==> src/rtl/csa_frame_accumulator.sv <==
// csa_frame_accumulator
//   Accumulates a frame of signed terms in carry-save form (sum + carry
//   vectors) through one 3:2 compressor row, so there is no carry chain in
//   the loop. At frame end the sum/carry pair is offered to a downstream
//   carry-propagate adder on a valid/ready handshake. A one-deep output
//   register lets the next frame accumulate while the previous pair waits.
//
//   Parameters:
//     BITS     accumulator / sum / carry width
//     IN_BITS  signed input term width (must be <= BITS)
//     CNT_BITS term counter width (only with CSA_ACC_CNT_EN)
//
//   Ports:
//     clk, rst          clock, asynchronous active-high reset
//     in_valid/in_ready term handshake; in_ready low only while holding a
//                       completed frame behind an occupied output slot
//     in_data, in_last  signed term, last-term-of-frame flag
//     out_valid/out_ready output pair handshake
//     sum_out, carry_out  sum vector (operand a), shifted carry vector (b)
//     term_cnt          terms in the frame on the output (CSA_ACC_CNT_EN)
//
//   Optional feature macro: CSA_ACC_CNT_EN enables the per-frame term counter.
module csa_frame_accumulator #(
  parameter int BITS    = 40,
  parameter int IN_BITS = 32
`ifdef CSA_ACC_CNT_EN
  , parameter int CNT_BITS = 8
`endif
) (
  input  logic               clk,
  input  logic               rst,
  input  logic               in_valid,
  output logic               in_ready,
  input  logic [IN_BITS-1:0] in_data,
  input  logic               in_last,
  output logic               out_valid,
  input  logic               out_ready,
  output logic [BITS-1:0]    sum_out,
  output logic [BITS-1:0]    carry_out
`ifdef CSA_ACC_CNT_EN
  , output logic [CNT_BITS-1:0] term_cnt
`endif
);

  typedef enum logic [1:0] {IDLE, ACC, HOLD} state_t;

  state_t          state_q, state_d;
  logic [BITS-1:0] acc_s_q, acc_s_d, acc_c_q, acc_c_d;
  logic [BITS-1:0] out_s_q, out_s_d, out_c_q, out_c_d;
  logic            out_v_q, out_v_d;
  logic [BITS-1:0] t, s_n, maj, c_n;
  logic            accept, drain, slot_free;
`ifdef CSA_ACC_CNT_EN
  logic [CNT_BITS-1:0] cnt_q, cnt_d, ocnt_q, ocnt_d, cnt_n;
`endif

  assign t   = BITS'($signed(in_data));
  assign s_n = acc_s_q ^ acc_c_q ^ t;
  assign maj = (acc_s_q & acc_c_q) | (acc_s_q & t) | (acc_c_q & t);
  assign c_n = {maj[BITS-2:0], 1'b0};

  assign in_ready  = (state_q != HOLD);
  assign accept    = in_valid && in_ready;
  assign drain     = out_v_q && out_ready;
  assign slot_free = !out_v_q || out_ready;

  assign out_valid = out_v_q;
  assign sum_out   = out_s_q;
  assign carry_out = out_c_q;
`ifdef CSA_ACC_CNT_EN
  assign cnt_n    = cnt_q + CNT_BITS'(1);
  assign term_cnt = ocnt_q;
`endif

  always_comb begin
    state_d = state_q;
    acc_s_d = acc_s_q;
    acc_c_d = acc_c_q;
    out_s_d = out_s_q;
    out_c_d = out_c_q;
    // a load in the same cycle as a drain overrides the clear below
    out_v_d = out_v_q && !drain;
`ifdef CSA_ACC_CNT_EN
    cnt_d  = cnt_q;
    ocnt_d = ocnt_q;
`endif
    case (state_q)
      IDLE, ACC: begin
        if (accept) begin
          if (in_last && slot_free) begin
            out_s_d = s_n;
            out_c_d = c_n;
            out_v_d = 1'b1;
            acc_s_d = '0;
            acc_c_d = '0;
            state_d = IDLE;
`ifdef CSA_ACC_CNT_EN
            ocnt_d = cnt_n;
            cnt_d  = '0;
`endif
          end else begin
            acc_s_d = s_n;
            acc_c_d = c_n;
            state_d = in_last ? HOLD : ACC;
`ifdef CSA_ACC_CNT_EN
            cnt_d = cnt_n;
`endif
          end
        end
      end
      HOLD: begin
        if (drain) begin
          out_s_d = acc_s_q;
          out_c_d = acc_c_q;
          out_v_d = 1'b1;
          acc_s_d = '0;
          acc_c_d = '0;
          state_d = IDLE;
`ifdef CSA_ACC_CNT_EN
          ocnt_d = cnt_q;
          cnt_d  = '0;
`endif
        end
      end
      default: state_d = IDLE;
    endcase
  end

  always_ff @(posedge clk or posedge rst) begin
    if (rst) begin
      state_q <= IDLE;
      acc_s_q <= '0;
      acc_c_q <= '0;
      out_s_q <= '0;
      out_c_q <= '0;
      out_v_q <= 1'b0;
`ifdef CSA_ACC_CNT_EN
      cnt_q  <= '0;
      ocnt_q <= '0;
`endif
    end else begin
      state_q <= state_d;
      acc_s_q <= acc_s_d;
      acc_c_q <= acc_c_d;
      out_s_q <= out_s_d;
      out_c_q <= out_c_d;
      out_v_q <= out_v_d;
`ifdef CSA_ACC_CNT_EN
      cnt_q  <= cnt_d;
      ocnt_q <= ocnt_d;
`endif
    end
  end

endmodule

==> config.mk <==
export PLATFORM = asap7
export DESIGN_NAME = csa_frame_accumulator
export DESIGN_NICKNAME = d
export VERILOG_FILES = /design/src/rtl/csa_frame_accumulator.sv
export SDC_FILE = /design/constraint.sdc
export NUM_CORES = 1
export LEC_CHECK = 0
export BUFFER_PORTS_ARGS = -buffer_cell BUFx4_ASAP7_75t_R
export CORE_MARGIN = 1
export CORE_UTILIZATION = 55
export CORNER = BC
export CTS_BUF_LIST = BUFx4_ASAP7_75t_R
export DETAILED_ROUTE_END_ITERATION = 16
export GPL_TIMING_DRIVEN = 1
export PLACE_DENSITY = 0.87
export SLEW_MARGIN = 20
export SYNTH_ARGS = -nofsm -noshare
export SYNTH_HDL_FRONTEND = slang
export SYNTH_SLANG_ARGS = --single-unit
==> constraint.sdc <==
# times in ps, capacitances in fF
create_clock -name clk -period 330 [get_ports clk]
set_clock_uncertainty 15 [all_clocks]
set_input_delay 33 -clock clk [delete_from_list [all_inputs] [get_ports clk]]
set_output_delay 33 -clock clk [all_outputs]
set_load 2 [all_outputs]
Yosys cells after proc, flatten, opt, wreduce, memory -nomap -nowiden
Index checks and enable logic that the tools add are counted.

cells by class
  add/sub/neg operators = 0
  equality and inequality tests = 6
  multiplexer cells = 24
  bitwise logic cells = 7
  shifts and indexed selects = 0
  multiply operators = 0
  reduce and logical (&&, ||, !) cells = 13
  divide/modulo/power cells = 0
  $lt $le $gt $ge = 0

operators with widths
  operator            count
  $mux 40             11
  $pmux 40 s2         4
  $and 39x39->39      3
  $xor 40x40->40      2
  $or 39x39->39       2
  $mux 2              4
  $ne 2x2->1 const B  4
  $logic_and 1x1->1   4
  $pmux 2 s2          1
  $reduce_and 4->1    1
  $mux 1              3
  $reduce_and 3->1    1
  $eq 2x1->1 const B  1
  $eq 2x2->1 const B  1
  $logic_not 1->1     2
  $logic_not 2->1     1
  $pmux 1 s2          1
  $reduce_and 2->1    1
  $reduce_bool 2->1   1
  $reduce_or 2->1     1
  $logic_or 1x1->1    1

word-level totals
  bits in registers = 163
  ROM bits = 0
  memory bits (writable) = 0
  memories = 0
  input bits = 37
  latch bits = 0

Logic depth before layout (Yosys ltp)
Gate-level depths: netlist of the first run.

  depth in word-level cells = 6
  mapped depth = 7
  depth with buffers taken out = 6

Worst setup path before layout of the first run
Ideal clock, no wire load.

  kind = register to register
  start point = register state_q[1]
  end point = register out_c_q[30], in the netlist carry_out[30]
  path buffers = 2
  stages on the path, launching flop included = 8
  library setup time = 15.2 ps
  slack = 133.9 ps
  period minus slack after synthesis = 196.1 ps
  arrival time = 165.9 ps
  cells stage by stage = DFFASRHQNx1 INVx3 AND2x4 INVx2 BUFx4f BUFx2 OA211x2 AOI21x1

on the way
  cells in the longest elaborated chain, start to end = 4
  elaborated cells on any way between the ends = 12
  those cells by class = eq/ne (6); mux (1); reduce/logical (5)

ends and longest elaborated chain
  item                                                                     line    source
  from (decl)                                                              47      state_t state_q, state_d;
  from (signal assigned)                                                   142     state_q <= state_d;
  $eq 2x1->1, or another cell as far along                                 87      case (state_q)
  $reduce_or 2->1 / $logic_and 1x1->1 (equally long branches)              87, 63
  $ne 2x2->1 (no source line) / $reduce_bool 2->1 (equally long branches)  -
  $reduce_and 4->1 (no source line)                                        -
  to (signal assigned)                                                     146     out_c_q <= out_c_d;
  to (decl)                                                                49      logic [BITS-1:0] out_s_q, out_s_d, out_c_q, out_c_d;

Parallel ways exist; a longest one is shown, timed or not.
A chain may end at the register's enable or synchronous reset.

Worst setup path in the final report of the first run
  start point = register state_q[1]
  end point = output in_ready

on the way
  cells in the longest elaborated chain, start to end = 1

ends and longest elaborated chain
  item        line  source
  $ne 2x2->1  62    assign in_ready = (state_q != HOLD);
  to (decl)   33    output logic in_ready,

Every way passes these cells.

==> flow_metrics.py, run 1 <==
metrics = {
    "critical_path": {
        "cp.required_ps": 282,
        "critPathCaptureType": "output pin",
        "rr_startpoint": "state_q[1]",
        "r2r-end": "sum_out[5]",
        "crit_path_end": "in_ready",
        "rrSetupSlack_ps": 51,
        "critPathLaunch": "state_q[1]",
        "path_cells": "INVx3, AND2x4, INVx4, BUFx6f, BUFx4",
        "worstPathMaxFanout": 59,
        "cpMaxStageDelayCell": "DFFASRHQNx1",
        "worstPathArrival_ps": 279,
        "worstSetupPathType": "flip-flop to output pin",
        "crit_path_start_kind": "flip-flop",
        "cpPeakStageDelay_ps": 50,
        "reg2reg_depth": 7,
    },
    "global_route": {
        "grt_max_degree": 63,
        "grt_pass1_vias": 8506,
        "grt_pass1_wl_um": 4167,
        "grt_usage": 0.1029,
        "overflow": 0,
    },
    "synthesis": {
        "yosysWarnings": 1,
        "synth_top_cells_by_count": "DFFASRHQNx1 (161), INVx1 (154), AND2x2 (78), XNOR2x2 (78), AO21x1 (76)",
        "ys.flop_type": "DFFASRHQNx1",
        "synth_cell_types": 29,
        "ys_async_sr_fraction": 1.000,
        "synthCells": 904,
        "avgSynthCellArea_um2": 0.1481,
        "yosysMostFrequentCell": "DFFASRHQNx1",
        "yosys-top-cells-area": "DFFASRHQNx1 (46%), XNOR2x2 (9.3%), AND2x2 (5.1%), INVx1 (5.0%), AO21x1 (5.0%)",
        "yosys.area.top_type": "DFFASRHQNx1",
        "ys_ff_latch": 161,
        "netlist.area_leader.share": 0.4557,
        "synthesis.area_um2": 133.9,
        "seq_area_frac_synth": 0.4557,
    },
    "cells_and_area": {
        "nNetsFinal": 1244,
        "areaGrowthSynthToFinish_pct": 18.41,
        "drive_above_1_share": 0.4115,
        "diodes": 0,
        "fin_area_um2": 158.6,
        "final_util": 0.6625,
        "layout.area.seq_um2": 61.03,
        "multi_input_area_um2": 59.95,
        "fillCellCount": 1241,
        "fin_cells": 1334,
    },
    "floorplan": {
        "ios": 119,
        "die_h_um": 17.60,
        "fp-row-count": 57,
        "die_w_um": 17.60,
        "dieArea_um2": 309.9,
        "initial_utilization": 0.5595,
        "coreArea_um2": 239.3,
    },
    "clock_network": {
        "clock-root-buffer": "BUFx4",
        "clk_latency_ps": 56,
        "cts_tree": "built",
        "cts_buffers": 17,
        "path_clk_slew_ps": 19,
        "cts_sinks": 161,
        "clk_path_buf_depth": 2,
        "ctsHtreeMaxLevel": 4,
    },
    "flow_run": {
        "maxCapViolations": 0,
    },
    "detailed_routing": {
        "route.m4.wl_um": 257,
        "ant_nets": 0,
        "wire_per_inst_um": 1.908,
        "drt-vias-per-instance": 6.862,
        "drt-m2-wl_um": 872,
        "detailroute.via_count": 9154,
        "drtIter0Drc": 233,
        "drc": 0,
        "drtPass1Iterations": 3,
        "routed_wl_um": 2545,
        "wl_m3_um": 1339,
    },
    "power": {
        "ir_drop_uv": 5256,
        "power.density_nw_per_um2": 17160,
        "p_leak_nw": 81.56,
    },
    "sta": {
        "maxSlewViolCount": 0,
        "rsz0062_at_grt": "false",
        "tns_ps": 0,
        "post-route-period-util": 0.9917,
        "worst_slew_pin_slew_ps": 126.2,
        "finalHoldViolations": 0,
        "period_needed_ps": 327.3,
        "setup_slack_ps": 2.739,
        "max_slew_margin": 0.6055,
        "setup_violations": 0,
        "timing.fmax_ghz": 3.056,
    },
    "place": {
        "place_congestion": 0.5574,
        "post-place-ws_ps": 51.36,
        "dp_cells": 1260,
        "dpl_cell_area_um2": 152.6,
        "hpwl_um": 1747,
        "io_buffers": 117,
    },
    "hold_path": {
        "hp-class": "primary input to asynchronous set/reset pin",
    },
    "run_status": {
        "status": "completed",
    },
}
metal layers:
metal  GRT usage  share of wire
M7             0              0
M6             0              0
M5       0.02513          0.029
M4       0.02135           0.10
M3        0.2165           0.53
M2        0.2405           0.34
per-stage QoR:
stage / hold WS [ps] / power, W
after global routing: 0.8357 / 0.002809
final: 2.500 / 0.002722
after CTS: 1.807 / 0.002730
after floorplan: 23.04 / 0.001990
after detailed placement: 24.40 / 0.002302
after global placement: 24.17 / 0.002284
cells in the final DEF, fill, tap and decap left out:
cell / count
TIEHIx1: 161
AO21x2: 12
OR3x1: 1
AND4x1: 1
TIELOx1: 1
BUFx3: 6
AOI21x1: 41
OA211x2: 40
BUFx6f: 12
AND2x2: 78
NAND2x1: 2
INVx5: 3
AND3x1: 42
INVx2: 6
OAI21x1: 40
INVx4: 6
DFFASRHQNx1: 161
INVx1: 153
OA21x2: 2
MAJx2: 38
XNOR2x2: 78
INVx3: 5
OA22x2: 1
BUFx2: 41
OR2x2: 39
AND2x4: 1
OR4x1: 1
BUFx4: 134
AO21x1: 75
OAI22x1: 39
worst max-delay path, delay by kind of cell, from the launching register on:
family,cells,cell delay (ps)
buf+inv,4,104
simple gates,1,35
flops,1,50
cells by family after synthesis:
family,Yosys count,synth area share
and+or+nand+nor,165,0.1084
AOI/OAI and AO/OA,250,0.2085
xor gates and xnor gates,78,0.09341
DFF,161,0.4557
other,2,0.0006532
buffers and inverters,210,0.09603
adders and majority gates,38,0.03723
how the worst min path moves through the flow:
stage / endpoint / depth (start not counted) / slack, ps / startpoint
finish: sum_out[29] / 4 / 3 / rst
global route: acc_s_q[0] / 4 / 0.8 / in_data[0]
CTS: acc_s_q[0] / 4 / 2 / in_data[0]
detailed placement: carry_out[8] / 1 / 24 / carry_out[8]
global placement: carry_out[8] / 1 / 24 / carry_out[8]
floorplan: carry_out[10] / 1 / 23 / carry_out[10]
registers in the layout, summed over array words and instances (netlist names):
| signal | flops |
|---|---|
| acc_c_q | 39 |
| acc_s_q | 40 |
| carry_out | 39 |
| out_valid | 1 |
| state_q | 2 |
| sum_out | 40 |
power breakdown:
part / switching [W] / internal (W) / leakage [nW]
logic: 0.000499 / 0.000732 / 61.5
registers: 0.000178 / 0.000885 / 18.0
clock network: 0.000281 / 0.000147 / 2.13
repair_timing:
action                                 4_1_cts  5_1_grt
hold buffers                                41        0
endpoints found under the hold margin       78        0
gates resized for setup                      1        1
setup buffers                                0        1
setup endpoints to repair                    1        1
layout make-up:
class / count / share of cell area
Multi-Input combinational cell: 531 / 0.3781
Tie cell: 162 / 0.04469
Clock buffer: 17 / 0.01094
Timing Repair Buffer: 176 / 0.1085
Tap cell: 114 / 0.02096
Clock inverter: 15 / 0.007448
Sequential cell: 161 / 0.3849
Inverter: 158 / 0.04450
Note: power is estimated with default switching activity, not from simulation.
==> run 2, diff against run 1 <==
--- a/config.mk
+++ b/config.mk
@@ -7,12 +7,12 @@
 export LEC_CHECK = 0
 export BUFFER_PORTS_ARGS = -buffer_cell BUFx4_ASAP7_75t_R
 export CORE_MARGIN = 1
-export CORE_UTILIZATION = 55
+export CORE_UTILIZATION = 40
 export CORNER = BC
 export CTS_BUF_LIST = BUFx4_ASAP7_75t_R
 export DETAILED_ROUTE_END_ITERATION = 16
 export GPL_TIMING_DRIVEN = 1
-export PLACE_DENSITY = 0.87
+export PLACE_DENSITY = 0.69
 export SLEW_MARGIN = 20
 export SYNTH_ARGS = -nofsm -noshare
 export SYNTH_HDL_FRONTEND = slang
==> run 2 against run 1 <==
  * Final area rose by 0.49%
  * Register-to-register slack improved by 23 ps
  * Non-clock buffer count rose by 1
  * Setup slack improved by 59 ps
  * First-iteration DRC count fell by 12%
  * Combinational power barely moved
  * Clock-buffer cell count rose by 3
  * Highest routed layer unchanged
  * Sequential power barely moved
  * Clock power rose by 6.5%
==> flow_metrics.py, run 2 (synthesis gave the netlist of run 1 again) <==
metrics = {
    "global_route": {
        "grt_max_degree": 60,
        "grt_pass1_wl_um": 4227,
        "overflow": 0,
        "grt_pass1_vias": 8372,
        "grt_usage": 0.07994,
    },
    "cells_and_area": {
        "drive_above_1_share": 0.4120,
        "areaGrowthSynthToFinish_pct": 18.99,
        "fin_cells": 1355,
        "nNetsFinal": 1245,
        "multi_input_area_um2": 59.95,
        "fillCellCount": 1722,
        "diodes": 0,
        "final_cell_mix": "DFFASRHQNx1 (161), TIEHIx1 (161), INVx1 (153)",
        "layout.area.seq_um2": 61.03,
    },
    "detailed_routing": {
        "drtPass1Iterations": 4,
        "drc": 0,
        "drt-m2-wl_um": 1006,
        "ant_nets": 0,
        "drt-vias-per-instance": 6.664,
        "detailroute.via_count": 9030,
        "wire_per_inst_um": 1.982,
        "wl_m3_um": 1395,
        "route.m4.wl_um": 214,
        "routed.top_layer": "M5",
        "routed_wl_um": 2686,
        "drtIter0Drc": 206,
    },
    "clock_network": {
        "cts_tree": "built",
        "cts_hold_buffers": 39,
        "cts_sinks": 161,
        "ctsHtreeMaxLevel": 4,
        "clk_latency_ps": 59,
        "clk_path_buf_depth": 2,
        "cts_buffers": 17,
        "clock-root-buffer": "BUFx4",
        "path_clk_slew_ps": 21,
        "postCtsSetupRepairBufs": 0,
        "cts_resized": 0,
    },
    "critical_path": {
        "critPathLaunch": "state_q[1]",
        "rrSetupSlack_ps": 75,
        "worstPathMaxFanout": 30,
        "cp.required_ps": 282,
        "worstPathArrival_ps": 220,
        "r2r-end": "sum_out[28]",
        "crit_path_end": "in_ready",
        "worstSetupPathType": "flip-flop to output pin",
        "critPathCaptureType": "output pin",
        "rr_startpoint": "state_q[1]",
        "crit_path_start_kind": "flip-flop",
        "reg2reg_depth": 7,
    },
    "place": {
        "hpwl_um": 1794,
        "io_buffers": 117,
        "dp_cells": 1283,
        "place_congestion": 0.5404,
    },
    "power": {
        "power.density_nw_per_um2": 17240,
        "ir_drop_uv": 3272,
        "p_leak_nw": 81.69,
    },
    "hold_path": {
        "hp-class": "primary input to flip-flop",
        "hold_depth": 5,
    },
    "sta": {
        "maxSlewViolCount": 0,
        "post-route-period-util": 0.8121,
        "whs_ps": 3.586,
        "rsz0062_at_grt": "false",
        "timing.fmax_ghz": 3.731,
        "tns_ps": 0,
        "max_slew_margin": 0.4700,
        "period_needed_ps": 268.0,
        "worst_slew_pin_slew_ps": 169.6,
        "setup_violations": 0,
        "finalHoldViolations": 0,
    },
    "flow_run": {
        "maxCapViolations": 0,
    },
    "floorplan": {
        "dieArea_um2": 412.0,
        "coreArea_um2": 330.2,
        "die_w_um": 20.30,
        "ios": 119,
        "die_h_um": 20.30,
        "fp-row-count": 67,
        "initial_utilization": 0.4056,
    },
    "run_status": {
        "status": "completed",
    },
}
[run 2: worst min path at each step]
stage	startpoint	to	slack, ps
2_1_floorplan	carry_out[10]	carry_out[10]	23
3_3_place_gp	carry_out[10]	carry_out[10]	24
6_report	in_data[0]	acc_c_q[1]	4
5_1_grt	in_data[6]	acc_c_q[7]	1
4_1_cts	rst	carry_out[29]	0.03
3_5_place_dp	carry_out[1]	carry_out[1]	24
[run 2: stage by stage]
step	power (W)	cell area, µm²	utilization	setup slack [ps]
floorplan	0.001990	140.9	-	133.9
global placement	0.002298	153.3	0.4644	85.31
detailed placement	0.002307	153.3	0.4644	82.65
CTS	0.002765	159.3	0.4824	60.23
global route	0.002840	159.3	0.4826	52.35
finish	0.002748	159.3	0.4826	62.00
[run 2: power breakdown]
group	switching (W)	internal [W]	leakage (nW)
registers	0.000176	0.000885	18.0
clock network	0.000290	0.000167	2.30
logic	0.000498	0.000731	61.4
total	0.000964	0.00178	81.7
[run 2: worst max-delay path, stage by stage, from the launching register on]
cell and delay (ps):
DFFASRHQNx1 60, INVx3 10, AND2x4 16, INVx2 34
BUFx4 35
[run 2: metal layers]
metal | vias up | GRT usage
M2 | 5166 | 0.1771
M1 | 3372 | -
M3 | 400 | 0.1681
M6 | 0 | 0
M7 | - | 0
M5 | 0 | 0.01932
M4 | 92 | 0.02479
[run 2: final cells by class]
class | instances | share of cell area
Tie cell | 162 | 0.04447
Clock inverter | 12 | 0.006588
Inverter | 158 | 0.04410
Clock buffer | 20 | 0.01281
Timing Repair Buffer | 177 | 0.1082
Multi-Input combinational cell | 531 | 0.3762
Sequential cell | 161 | 0.3830
Tap cell | 134 | 0.02452
==> run 3, diff against run 2 <==
--- a/config.mk
+++ b/config.mk
@@ -12,7 +12,7 @@
 export CTS_BUF_LIST = BUFx4_ASAP7_75t_R
 export DETAILED_ROUTE_END_ITERATION = 16
 export GPL_TIMING_DRIVEN = 1
-export PLACE_DENSITY = 0.69
+export PLACE_DENSITY = 0.67
 export SLEW_MARGIN = 20
 export SYNTH_ARGS = -nofsm -noshare
 export SYNTH_HDL_FRONTEND = slang
==> constraint.sdc (replaced) <==
# times in ps, capacitances in fF
create_clock -name clk -period 280 [get_ports clk]
set_clock_uncertainty 15 [all_clocks]
set_input_delay 28 -clock clk [delete_from_list [all_inputs] [get_ports clk]]
set_output_delay 28 -clock clk [all_outputs]
set_load 2 [all_outputs]
==> run 3 against run 2 <==
  * Routed wire length about the same
  * The flow now finishes with violations (hold timing)
  * Clock-buffer cell count shrank 2
  * Critical path depth is 1 higher
  * First-iteration DRC count rose by 26%
  * Hold slack lost 4.4 ps
  * Register-to-register slack worse by 40 ps
  * Final area grew 1.7%
  * Critical path type unchanged
  * Largest cell class unchanged
  * Clock power increased by 18%
  * Highest routed layer unchanged
  * Sequential share of layout area down 0.64 points
  * Core utilization increased by 0.83 points
==> flow_metrics.py, run 3 (synthesis gave the netlist of run 1 again) <==
metrics = {
    "critical_path": {
        "cpPeakStageDelay_ps": 51,
        "cp.required_ps": 237,
        "worstPathMaxFanout": 44,
        "crit_path_start_kind": "flip-flop",
        "path_depth": 5,
        "path_cells": "INVx3, AND2x4, INVx3, BUFx6f, BUFx4f",
        "path_delay_family": "buffers and inverters",
        "critPathCaptureType": "output pin",
        "cpMaxStageDelayCell": "DFFASRHQNx1",
        "reg2reg_depth": 6,
        "worstPathArrival_ps": 227,
        "worstSetupPathType": "flip-flop to output pin",
        "crit_buf_inv": 4,
        "crit_top_cell": "INVx3",
    },
    "detailed_routing": {
        "drtPass1Iterations": 4,
        "wire_per_inst_um": 1.937,
        "routed_wl_um": 2684,
        "drtIter0Drc": 259,
        "drc": 0,
        "drt-vias-per-instance": 6.641,
        "detailroute.via_count": 9204,
        "ant_nets": 0,
    },
    "power": {
        "power.density_nw_per_um2": 20010,
        "p_total_w": 0.003244,
        "p_leak_nw": 83.21,
        "ir_drop_uv": 4002,
    },
    "floorplan": {
        "fp-row-count": 67,
        "initial_utilization": 0.4056,
        "ios": 119,
        "dieArea_um2": 412.0,
        "coreArea_um2": 330.2,
        "die_w_um": 20.30,
        "die_h_um": 20.30,
    },
    "run_status": {
        "status": "finished with violations",
        "violations": "hold timing",
    },
    "clock_network": {
        "clock-root-buffer": "BUFx4",
        "ctsHtreeMaxLevel": 4,
        "path_clk_slew_ps": 20,
        "clk_latency_ps": 60,
        "clk_path_buf_depth": 2,
        "cts_tree": "built",
        "cts_sinks": 161,
        "cts_buffers": 17,
    },
    "global_route": {
        "grt_max_degree": 51,
        "grt_pass1_vias": 8541,
        "grt_pass1_wl_um": 4298,
        "overflow": 0,
        "grt_usage": 0.08062,
    },
    "cells_and_area": {
        "diodes": 0,
        "final_util": 0.4909,
        "nNetsFinal": 1276,
        "fillCellCount": 1734,
        "drive_above_1_share": 0.4265,
        "areaGrowthSynthToFinish_pct": 21.02,
        "final_cell_mix": "DFFASRHQNx1 (161), TIEHIx1 (161), INVx1 (153)",
    },
    "sta": {
        "finalHoldViolations": 1,
        "setup_violations": 0,
        "max_slew_margin": 0.5427,
        "period_needed_ps": 270.3,
        "whs_ps": -0.8188,
        "setup_slack_ps": 9.661,
        "maxSlewViolCount": 0,
        "rsz0062_at_grt": "false",
        "timing.fmax_ghz": 3.699,
        "tns_ps": 0,
        "post-route-period-util": 0.9655,
        "worst_slew_pin_slew_ps": 146.3,
    },
    "place": {
        "post-place-ws_ps": 35.63,
        "io_buffers": 117,
        "place_congestion": 0.5243,
        "hpwl_um": 1758,
    },
    "hold_path": {
        "hp-class": "primary input to asynchronous set/reset pin",
    },
    "flow_run": {
        "maxCapViolations": 0,
    },
}
run 3: changes by cell type in the layout (fill, tap and decap cells not counted):
cell | before | now
BUFx4 | 137 | 134
BUFx3 | 9 | 10
BUFx2 | 40 | 70
CKINVDCx5p33 | 0 | 2
INVx3 | 4 | 5
BUFx4f | 0 | 1
INVx5 | 5 | 6
INVx4 | 4 | 2
run 3: layer usage:
layer	global-route usage	wire length, µm	vias to the layer above	part of all wire
M6	0	0	0	0
M7	0	0	-	0
M1	-	-	3434	-
M5	0.02041	80	0	0.030
M3	0.1693	1370	445	0.51
M2	0.1815	1023	5239	0.38
M4	0.02127	210	86	0.078
run 3: final cells by class:
class	count	area (µm²)	share of cell area
Sequential cell	161	61.03	0.3766
Multi-Input combinational cell	531	59.95	0.3699
Clock buffer	18	1.837	0.01134
Inverter	158	7.042	0.04345
Timing Repair Buffer	208	19.54	0.1205
Clock inverter	14	1.677	0.01035
Tap cell	134	3.907	0.02411
Tie cell	162	7.086	0.04372
run 3: final timing paths:
path,slack (ps),to,start
min in group clk,3,acc_c_q[27],in_data[26]
max,10,in_ready,state_q[1]
min,-0.8,acc_s_q[29],rst
max reg2reg,35,acc_s_q[29],state_q[1]
min reg2reg,24,carry_out[10],carry_out[10]
max in group asynchronous,165,acc_c_q[5],rst
run 3: power by group:
part           switching, W  leakage [nW]  internal [W]
combinational      0.000588          62.9      0.000869
sequential         0.000205          18.0       0.00104
clock              0.000351          2.32      0.000187
total               0.00114          83.2       0.00210
run 3: timing repair:
item,4_1_cts,5_1_grt
hold endpoints to repair,107,4
setup buffers,1,0
endpoints found under the setup margin,1,1
gates resized for setup,0,2
hold buffers,66,4
run 3: worst reg2reg max path, stage by stage (launching register included):
cell	delay (ps)
DFFASRHQNx1	51
BUFx3	20
NAND2x1	13
AO21x2	24
BUFx6f	20
OAI21x1	68
AO21x2	20
run 3: stage by stage:
stage,std cells,hold slack (ps),instance area [µm²]
after detailed placement,1283,24.32,153.3
after global placement,1283,24.16,153.3
final,1386,-0.8188,162.1
after global routing,1386,0.3182,162.1
after floorplan,1064,20.65,140.9
after CTS,1382,0.03036,161.8
